<file path="config.mk">
export PLATFORM = asap7
export DESIGN_NAME = mem_wb_pipe_stage
export DESIGN_NICKNAME = d
export VERILOG_FILES = /design/src/rtl/mips_pipe_pkg.sv /design/src/rtl/pipe_skid_buf.sv /design/src/rtl/mem_wb_pipe_stage.sv
export SDC_FILE = /design/constraint.sdc
export NUM_CORES = 1
export LEC_CHECK = 0
export BUFFER_PORTS_ARGS = -buffer_cell BUFx2_ASAP7_75t_R
export CORE_ASPECT_RATIO = 2
export CORE_MARGIN = 1
export CORE_UTILIZATION = 50
export CORNER = TC
export DETAILED_ROUTE_END_ITERATION = 8
export GPL_ROUTABILITY_DRIVEN = 0
export GPL_TIMING_DRIVEN = 0
export PLACE_DENSITY = 0.73
export SETUP_SLACK_MARGIN = 15.0
export SLEW_MARGIN = 20
export SYNTH_ARGS = -nofsm -noshare
export SYNTH_HDL_FRONTEND = slang
export SYNTH_SLANG_ARGS = --single-unit
</file>
<file path="constraint.sdc">
# times in ps, capacitances in fF
create_clock -name clk -period 310 [get_ports clk]
set_input_delay 0 -clock clk [delete_from_list [all_inputs] [get_ports clk]]
set_output_delay 0 -clock clk [all_outputs]
set_load 10 [all_outputs]
</file>
<file path="src/rtl/mips_pipe_pkg.sv">
// Shared MEM/WB pipeline types: default field widths, the MEM->WB entry record and skid-buffer states.
package mips_pipe_pkg;

  localparam int unsigned DATA_W_DEF     = 32;
  localparam int unsigned REG_ADDR_W_DEF = 5;

  typedef struct packed {
    logic [DATA_W_DEF-1:0]     read_data;
    logic [DATA_W_DEF-1:0]     alu_result;
    logic [REG_ADDR_W_DEF-1:0] dest_reg;
    logic                      reg_write;
    logic                      mem_to_reg;
  } mem_wb_t;

  typedef enum logic [1:0] {ST_EMPTY, ST_FULL, ST_SKID} skid_state_e;

  function automatic int unsigned mem_wb_width(input int unsigned data_w, input int unsigned addr_w);
    return 2 * data_w + addr_w + 2;
  endfunction

endpackage

</file>
<file path="src/rtl/pipe_skid_buf.sv">
// Generic 2-entry skid buffer: registered in_ready, synchronous flush, data cleared whenever an entry is empty.
module pipe_skid_buf
  import mips_pipe_pkg::*;
#(
  parameter int unsigned W = 8
) (
  input  logic         clk,
  input  logic         rst_n,
  input  logic         flush,
  input  logic         in_valid,
  output logic         in_ready,
  input  logic [W-1:0] in_data,
  output logic         out_valid,
  input  logic         out_ready,
  output logic [W-1:0] out_data
);

  skid_state_e state_q, state_d;
  logic [W-1:0] main_q, main_d;
  logic [W-1:0] skid_q, skid_d;
  logic         ready_q, ready_d;
  logic         accept, retire;

  always_ff @(posedge clk) begin
    if (!rst_n) begin
      state_q <= ST_EMPTY;
      main_q  <= '0;
      skid_q  <= '0;
      ready_q <= 1'b1;
    end else begin
      state_q <= state_d;
      main_q  <= main_d;
      skid_q  <= skid_d;
      ready_q <= ready_d;
    end
  end

  assign accept = in_valid & ready_q;
  assign retire = out_ready & (state_q != ST_EMPTY);

  always_comb begin
    state_d = state_q;
    main_d  = main_q;
    skid_d  = skid_q;
    if (flush) begin
      state_d = ST_EMPTY;
      main_d  = '0;
      skid_d  = '0;
    end else begin
      case (state_q)
        ST_EMPTY: if (accept) begin
          state_d = ST_FULL;
          main_d  = in_data;
        end
        ST_FULL: begin
          if (accept && retire) begin
            main_d = in_data;
          end else if (retire) begin
            state_d = ST_EMPTY;
            main_d  = '0;
          end else if (accept) begin
            state_d = ST_SKID;
            skid_d  = in_data;
          end
        end
        ST_SKID: if (retire) begin
          state_d = ST_FULL;
          main_d  = skid_q;
          skid_d  = '0;
        end
        default: begin
          state_d = ST_EMPTY;
          main_d  = '0;
          skid_d  = '0;
        end
      endcase
    end
    // Ready is registered from the next state so out_ready never reaches in_ready combinationally.
    ready_d = (state_d != ST_SKID);
  end

  assign in_ready  = ready_q;
  assign out_valid = (state_q != ST_EMPTY);
  assign out_data  = main_q;

endmodule

</file>
<file path="src/rtl/mem_wb_pipe_stage.sv">
// MEM->WB pipeline boundary with valid/ready handshake, 2-entry skid buffer and flush.
// Optional MEM_WB_WBSEL_EN adds the writeback data mux output out_wb_data.
module mem_wb_pipe_stage
  import mips_pipe_pkg::*;
#(
  parameter int unsigned DATA_W     = DATA_W_DEF,
  parameter int unsigned REG_ADDR_W = REG_ADDR_W_DEF,
  parameter int unsigned ZERO_REG   = 0
) (
  input  logic                  clk,
  input  logic                  rst_n,
  input  logic                  flush,
  input  logic                  in_valid,
  output logic                  in_ready,
  input  logic [DATA_W-1:0]     in_read_data,
  input  logic [DATA_W-1:0]     in_alu_result,
  input  logic [REG_ADDR_W-1:0] in_dest_reg,
  input  logic                  in_reg_write,
  input  logic                  in_mem_to_reg,
  output logic                  out_valid,
  input  logic                  out_ready,
  output logic [DATA_W-1:0]     out_read_data,
  output logic [DATA_W-1:0]     out_alu_result,
  output logic [REG_ADDR_W-1:0] out_dest_reg,
  output logic                  out_reg_write,
  output logic                  out_mem_to_reg
`ifdef MEM_WB_WBSEL_EN
 ,output logic [DATA_W-1:0]     out_wb_data
`endif
);

  localparam int unsigned W = mem_wb_width(DATA_W, REG_ADDR_W);

  // Same layout as mem_wb_t, re-declared so non-default widths stay legal.
  typedef struct packed {
    logic [DATA_W-1:0]     read_data;
    logic [DATA_W-1:0]     alu_result;
    logic [REG_ADDR_W-1:0] dest_reg;
    logic                  reg_write;
    logic                  mem_to_reg;
  } entry_t;

  entry_t in_entry, held;

  assign in_entry = '{read_data:  in_read_data,
                      alu_result: in_alu_result,
                      dest_reg:   in_dest_reg,
                      reg_write:  in_reg_write,
                      mem_to_reg: in_mem_to_reg};

  pipe_skid_buf #(.W(W)) u_skid (
    .clk       (clk),
    .rst_n     (rst_n),
    .flush     (flush),
    .in_valid  (in_valid),
    .in_ready  (in_ready),
    .in_data   (in_entry),
    .out_valid (out_valid),
    .out_ready (out_ready),
    .out_data  (held)
  );

  assign out_read_data  = held.read_data;
  assign out_alu_result = held.alu_result;
  assign out_dest_reg   = held.dest_reg;
  assign out_mem_to_reg = held.mem_to_reg;
  assign out_reg_write  = held.reg_write & out_valid & (held.dest_reg != REG_ADDR_W'(ZERO_REG));

`ifdef MEM_WB_WBSEL_EN
  assign out_wb_data = held.mem_to_reg ? held.read_data : held.alu_result;
`else
  // Writeback mux lives in the WB stage in this build.
`endif

endmodule
</file>
==> metrics.md, run 1 <==
| Metric | Value |
|---|---|
| Run status | `complete, no violations` |
| Crit-path max FO | `10` |
| RSZ-0062 raised after global routing | `yes` |
| Yosys cell types | `22` |
| Setup CP Type | `flop to flop` |
| #FFs+latches synth | `145` |
| Crit path launch | `u_skid.state_q[0]` |
| NumNets Final | `~1600` |
| First-pass GRT wire length | `4860 um` |
| Clk buf depth | `2` |
| Ports | `149` |
| DRC violations left | `0` |
| Post-CTS setup buffer count | `0` |
| Pre-antenna DRT Iters | `4` |
| Vias in the first global route | `between 10000 and 15000` |
| Starting DRT DRC Count | `127` |
| Worst EP arrival | `roughly 350 ps` |
| Worst Tran Pin Value | `99.7 ps` |
| Total CTS buffers | `17` |
| Syn_area_per_cell | `between 0.1 and 0.15 um^2` |
| Clk_skew | `approximately 5.6 ps` |
| Element type at the critical path end | `flop` |
| Post-detail-place hpwl | `~2100 um` |
| Ys Warns | `1` |
| CTS Sinks | `roughly 150` |
| Vias | `10800` |
| Most frequent cells in the layout | `BUFx2, INVx1, AND2x2, DFFHQNx1, OA21x2` |
| Final Setup Violations | `0` |
| Chip height | `24.6 um` |
| Post-DP Area | `~140 um^2` |
| DR WL/cell | `1.81 um` |
| ANT cells | `0` |
| Max frequency | `around 3.5 GHz` |
| Clock Pin Slew Worst Setup and Hold Paths | `between 10 and 15 ps` |
| Max VDD drop | `just over 9 mV` |
| Hold_sp | `in_alu_result[15]` |
| Tcrit/Tclk final | `0.927` |
| CP Launch Type | `flop` |
| Total of max-cap violations | `0` |
| CTS tree | `built` |
| Mapped cell area | `~130 um^2` |
| Worst path required time | `376 ps` |
| Largest net degree at the start of global routing | `17` |
| Area grow syn2layout | `37.5%` |
| Fin crit period | `roughly 290 ps` |
| GRT Util Overall | `0.114` |
| Routed WL | `about 3200 um` |
| Post-layout util | `0.695` |
| Hold crit path type | `input port to flop` |
| Starting Density | `0.505` |
| Core area | `252 um^2` |
| Seq/Total Area, Yosys | `0.332` |
| Vias/cell | `about 6.2` |
| Syn Inst Count | `approximately 1100` |
| Skew-Pair Late Insertion Delay | `between 70 and 80 ps` |
| Cell Rows | `83` |
| Antenna Nets Post-Route | `0` |
| Fillers | `roughly 1300` |
| Share of layout cells above drive strength 1 | `0.626` |
| Final hold vios | `0` |
| Pwr Density | `9780 nW/um^2` |
| Most common cell after layout, fill and taps aside | `BUFx2` |
| CTS root buf | `BUFx8` |
| Setup WS post-layout | `22.5 ps` |
| Final slew viol count | `0` |
| Gr ovfl total | `0` |
| Die X | `approximately 13 um` |
| IO buf count | `148` |
| Setup TNS | `0 ps` |
| Reg2reg start | `u_skid.state_q[0]` |
| WHS | `1.55 ps` |
| H-tree Lvls | `4` |
| Die area | `~330 um^2` |
| Final instance area | `about 170 um^2` |
| Max-slew headroom | `0.688` |
| Placement Setup Slack | `slightly above 30 ps` |
| Synth Net Count | `about 1100` |
| LEAKAGE | `between 150 and 200 nW` |
-- final timing paths --
check / to / slack (ps) / cells after the start
worst max register to register: u_skid.out_data[5] / 22 / 7
worst min register to register: u_skid.out_data[8] / 52 / 1
worst max-delay path: u_skid.out_data[5] / 22 / 7
worst min-delay path: u_skid.skid_q[22] / 2 / 5
-- metrics by stage --
| step | instances | total power (W) |
|---|---|---|
| CTS | 1681 | 0.00170 |
| global route | 1742 | 0.00175 |
| global placement | 1369 | 0.000937 |
| finish | 1742 | 0.00171 |
| floorplan | 1055 | 0.000866 |
| detailed placement | 1369 | 0.000938 |
-- flip-flops by register name (all words and copies together), names as in the netlist --
register and flops:
u_skid.out_data 71, u_skid.skid_q 71, u_skid.state_q 2, u_skid.in_ready 1
-- layer usage --
metal	routed length, um	track usage	part of all wire
M6	0	0	0
M2	1080	0.221	0.34
M3	1790	0.267	0.57
M5	71	0.0293	0.022
M4	214	0.0324	0.068
M7	0	0	0
-- synthesized netlist by cell type --
| cell type | instances | share of area |
|---|---|---|
| INVx1 | 149 | 0.051 |
| AND4x1 | 1 | 0.00080 |
| OR4x1 | 2 | 0.0016 |
| BUFx6f | 16 | 0.018 |
| AND2x2 | 145 | 0.10 |
| BUFx2 | 141 | 0.081 |
| NAND2x1 | 1 | 0.00069 |
| OR3x1 | 73 | 0.050 |
| BUFx3 | 10 | 0.0069 |
| BUFx4f | 1 | 0.00092 |
| OA211x2 | 74 | 0.068 |
| AO32x1 | 2 | 0.0018 |
| NOR2x1 | 1 | 0.00069 |
| AOI22x1 | 71 | 0.081 |
| AO21x1 | 71 | 0.049 |
| NAND3x1 | 71 | 0.090 |
| OA31x2 | 1 | 0.0017 |
| AND3x1 | 3 | 0.0021 |
| OA21x2 | 75 | 0.060 |
| DFFHQNx1 | 145 | 0.33 |
| AND2x4 | 1 | 0.0011 |
| NOR3x1 | 1 | 0.0013 |
-- worst max-delay path, stage by stage (launching register included) --
cell	delay, ps
DFFHQNx2	70
INVx1	22
BUFx2	40
BUFx2	41
OA21x2	29
OR3x1	32
AOI22x1	15
BUFx2	21
-- where the power goes --
| group | switching (W) | leakage, nW | total, W | internal (W) |
|---|---|---|---|---|
| logic | 0.000224 | 136 | 0.000395 | 0.000171 |
| clock network | 0.000243 | 10.9 | 0.000711 | 0.000468 |
| registers | 0.0000162 | 32.2 | 0.000605 | 0.000589 |
| total | 0.000483 | 179 | 0.00171 | 0.00123 |
-- layout make-up --
| class | instances | area [um^2] | share of cell area |
|---|---|---|---|
| multi-input combinational | 593 | 64.8 | 0.370 |
| sequential | 145 | 42.3 | 0.242 |
| timing repair buffer | 490 | 35.7 | 0.204 |
| buffer | 168 | 13.6 | 0.0778 |
| clock buffer | 30 | 7.09 | 0.0405 |
| inverter | 149 | 6.52 | 0.0373 |
| tap | 166 | 4.84 | 0.0277 |
| clock inverter | 1 | 0.0729 | 0.000417 |
-- cell families after synthesis --
logic type             Yosys count  share of synthesized area
AOI/OAI and AO/OA              294                      0.262
buffers and inverters          317                      0.158
and+or+nand+nor                299                      0.248
DFF                            145                      0.332
-- timing repair --
item                       in CTS  in global routing
hold endpoints to repair      145                 75
resized for setup               0                  2
hold buffers                  281                 61
setup endpoints to repair       0                 53
(Power assumes the default switching activity.)
==> inputs of run 2 (changes only) <==
--- a/config.mk
+++ b/config.mk
@@ -19,3 +19,5 @@
 export SYNTH_ARGS = -nofsm -noshare
 export SYNTH_HDL_FRONTEND = slang
+export SYNTH_HIERARCHICAL = 1
+export SYNTH_MINIMUM_KEEP_SIZE = 0
 export SYNTH_SLANG_ARGS = --single-unit
==> constraint.sdc (replaced) <==
# times in ps, capacitances in fF
create_clock -name clk -period 310 [get_ports clk]
set_input_delay 62 -clock clk [delete_from_list [all_inputs] [get_ports clk]]
set_output_delay 62 -clock clk [all_outputs]
set_load 10 [all_outputs]
==> run 2 against run 1 <==
- sequential share of layout area grew 4.6 points
- flip-flop and latch count is the same
- die area is 2.7% lower
- utilization down 8.7 points
- combinational power is 23% lower
- first-iteration DRC count rose by 28%
- critical path depth shrank 3
- clock power rose by 8.0%
- count of clock-buffer cells in the layout down 2
- synthesized area down 3.0%
- register-to-register slack improved by 3 ps
- clock skew up 0.27 ps
==> metrics.md, run 2 <==
| Metric | Value |
|---|---|
| Run status | `complete, no violations` |
| Placement Setup Slack | `22.3 ps (-8.04 ps)` |
| Synth Net Count | `1063 (-6.0%)` |
| CTS Sinks | `145 (unchanged)` |
| Post-DP Area | `139 um^2 (-2.8%)` |
| Post-synth ARST share | `0 (unchanged)` |
| Final instance area | `147 um^2 (-16%)` |
| Sw power | `0.000466 W (-3.6%)` |
| Xor/xnor share of the synthesized area | `0 (unchanged)` |
| Setup WS post-layout | `11.5 ps (-11.0 ps)` |
| Comb power frac | `0.182 (-0.049)` |
| Clock power frac | `0.458 (+0.042)` |
| Post-detail-place hpwl | `2090 um (+0.99%)` |
| Skew-Pair Late Insertion Delay | `78 ps (about the same)` |
| Gr ovfl total | `0 (unchanged)` |
| Clk_skew | `5.89 ps (+0.273 ps)` |
| Share of layout cells above drive strength 1 | `0.498 (-0.128)` |
| Ports | `149 (unchanged)` |
| Vias/cell | `6.72 (+7.8%)` |
| RSZ-0062 raised after global routing | `yes` |
| Max frequency | `3.35 GHz (-3.7%)` |
| Switching Fraction | `0.278 (-0.00478)` |
| CTS root buf | `BUFx8` |
| Tcrit/Tclk final | `0.963 (+0.0354)` |
| DRC violations left | `0 (unchanged)` |
| Worst Tran Pin Value | `90.5 ps (-9.27 ps)` |
| Routed WL | `2770 um (-12%)` |
| Largest delay share family, worst path | `simple AND/OR/NAND/NOR gates` |
| Starting DRT DRC Count | `162 (+28%)` |
| CTS tree | `built` |
| Compound-Gate Fraction of Synth Area | `0.269 (+0.00722)` |
| Main synth FF type | `DFFHQNx1` |
| #FFs+latches synth | `145 (unchanged)` |
| Adder-cell share of the synthesized area | `0 (unchanged)` |
| Syn_area_per_cell | `0.125 um^2 (+3.7%)` |
| CP Launch Type | `flop` |
| GRT Util Overall | `0.107 (-0.00719)` |
| Largest family of logic cells by synthesized area | `compound AO/OA/AOI/OAI gates` |
| Pwr Density | `11400 nW/um^2 (+17%)` |
| Max-slew headroom | `0.717 (+0.0290)` |
| Post-synth top cells | `INVx1, DFFHQNx1, AND2x2, OA21x2` |
| Core area | `242 um^2 (-3.8%)` |
| Simple-Gate Fraction of Synth Area | `0.257 (+0.00915)` |
| Pint | `0.00121 W (-1.3%)` |
| Vias in the first global route | `8812 (-15%)` |
| Most common cell in the netlist | `INVx1` |
| Total CTS buffers | `17 (unchanged)` |
| Syn Inst Count | `987 (-6.4%)` |
| WP buf/inv | `2 (-2)` |
| Chip height | `24.2 um (-1.4%)` |
| Clk buf depth | `2 (unchanged)` |
| Ys Warns | `33 (+32)` |
| Max incr delay on CP | `54 ps (-15 ps)` |
| Max stage delay cell, worst path | `DFFHQNx1` |
| NumNets Final | `1234 (-25%)` |
| Most frequent cells in the layout | `BUFx2, INVx1, AND2x2, DFFHQNx1, OA21x2` |
| Setup CP Type | `flop to output port` |
| Most common cell after layout, fill and taps aside | `BUFx2` |
| Yosys cell types | `25 (+14%)` |
| Seq/Total Area, Yosys | `0.343 (+0.0104)` |
| Fin crit period | `298 ps (+11.0 ps)` |
| Die area | `317 um^2 (-2.7%)` |
| Post-synth top area cell | `DFFHQNx1` |
| Worst EP arrival | `236 ps (-117 ps)` |
| Largest net degree at the start of global routing | `17 (unchanged)` |
| Critical Path, Cell by Cell | `INVx1 -> OR5x1 -> AND3x2 -> BUFx6f` |
| H-tree Lvls | `4 (unchanged)` |
| Max VDD drop | `10.9 mV (+18%)` |
| Crit-path max FO | `2 (-8)` |
| Final slew viol count | `0 (unchanged)` |
| Starting Density | `0.510 (+0.00416)` |
| Yosys top cell area share | `0.343 (+0.0104)` |
| Die X | `13.1 um (-1.3%)` |
| Final hold vios | `0 (unchanged)` |
| FF-to-FF setup slack | `26 ps (+3 ps)` |
| Hold crit path type | `input port to flop` |
| Sequential power share | `0.360 (+0.006)` |
| Cell Rows | `81 (-2.4%)` |
| Clock Pin Slew Worst Setup and Hold Paths | `13 ps (about the same)` |
| IO buf count | `147 (-0.68%)` |
| DR WL/cell | `2.08 um (+15%)` |
| Final Setup Violations | `0 (unchanged)` |
| First-pass GRT wire length | `4300 um (-11%)` |
| Vias | `8952 (-17%)` |
| Top post-synthesis cells by area | `DFFHQNx1, AND2x2, NAND3x1` |
| ANT cells | `0 (unchanged)` |
| Setup TNS | `0 ps (unchanged)` |
| Pre-antenna DRT Iters | `4 (unchanged)` |
| LEAKAGE | `149 nW (-17%)` |
| WHS | `8.97 ps (+7.42 ps)` |
| Worst path required time | `248 ps (-128 ps)` |
| Area grow syn2layout | `19.3%` |
| Element type at the critical path end | `output port` |
| Antenna Nets Post-Route | `0 (unchanged)` |
| Mapped cell area | `123 um^2 (-3.0%)` |
| Total of max-cap violations | `0 (unchanged)` |
-- run 2: cell count changes in the layout (fill, tap and decap cells not counted), sizes merged --
cell / before / now
INV: 150 / 153
OR5: 0 / 1
AND3: 3 / 4
BUF: 688 / 280
OR4: 2 / 1
OA211: 74 / 73
-- run 2: repair_timing --
action,in CTS,in global routing
setup endpoints to repair,2,56
hold buffers,0,0
pin swaps,1,1
setup buffers,5,0
gates resized for setup,4,2
cloned,0,0
-- run 2: layout make-up --
class	instances	area [um^2]
Buffer	100	9.70
Clock buffer	28	7.58
Clock inverter	4	0.292
Fill cell	1385	94.9
Inverter	149	6.53
Multi-Input combinational cell	593	64.9
Sequential cell	145	42.3
Tap cell	162	4.72
Timing Repair Buffer	152	11.2
-- run 2: cells by family after synthesis --
| kind of cell | count (synthesis) |
|---|---|
| AO/OA/AOI/OAI | 293 |
| AND/OR/NAND/NOR | 300 |
| flip-flops | 145 |
| buffers and inverters | 249 |
-- run 2: routing by layer --
layer  track usage  wire (um)  vias up
M1               -          -     3663
M4          0.0376        197       88
M6               0          0        0
M7               0          0        -
M2           0.209        981     4820
M3           0.239       1500      381
M5          0.0324         96        0
-- run 2: metrics by stage --
| step | total power [W] | utilization | instances |
|---|---|---|---|
| 4_1_cts | 0.00169 | 0.608 | 1333 |
| 3_3_place_gp | 0.000922 | 0.573 | 1296 |
| 3_5_place_dp | 0.000923 | 0.573 | 1296 |
| 5_1_grt | 0.00171 | 0.608 | 1333 |
| 2_1_floorplan | 0.000850 | - | 987 |
| 6_report | 0.00168 | 0.608 | 1333 |
-- run 2: worst min-delay path, stage by stage --
cell     delay (ps)
BUFx2            16
NAND3x1          12
AOI22x1          10
-- run 2: path summary, 6_finish.rpt --
check,cells after the start,to,start
max reg2reg,6,u_skid/skid_q[40],u_skid/state_q[1]
min reg2reg,1,u_skid/out_data[20],u_skid/out_data[20]
max,4,out_reg_write,u_skid/out_data[3]
min,3,u_skid/out_data[38],in_alu_result[31]
-- run 2: power by group through the flow --
stage | Combinational, W | Sequential [W] | Clock [W]
after floorplan | 0.000233 | 0.000617 | 0
after global placement | 0.000303 | 0.000619 | 0
after detailed placement | 0.000304 | 0.000619 | 0
after CTS | 0.000307 | 0.000604 | 0.000774
after global routing | 0.000316 | 0.000605 | 0.000792
final | 0.000305 | 0.000604 | 0.000768
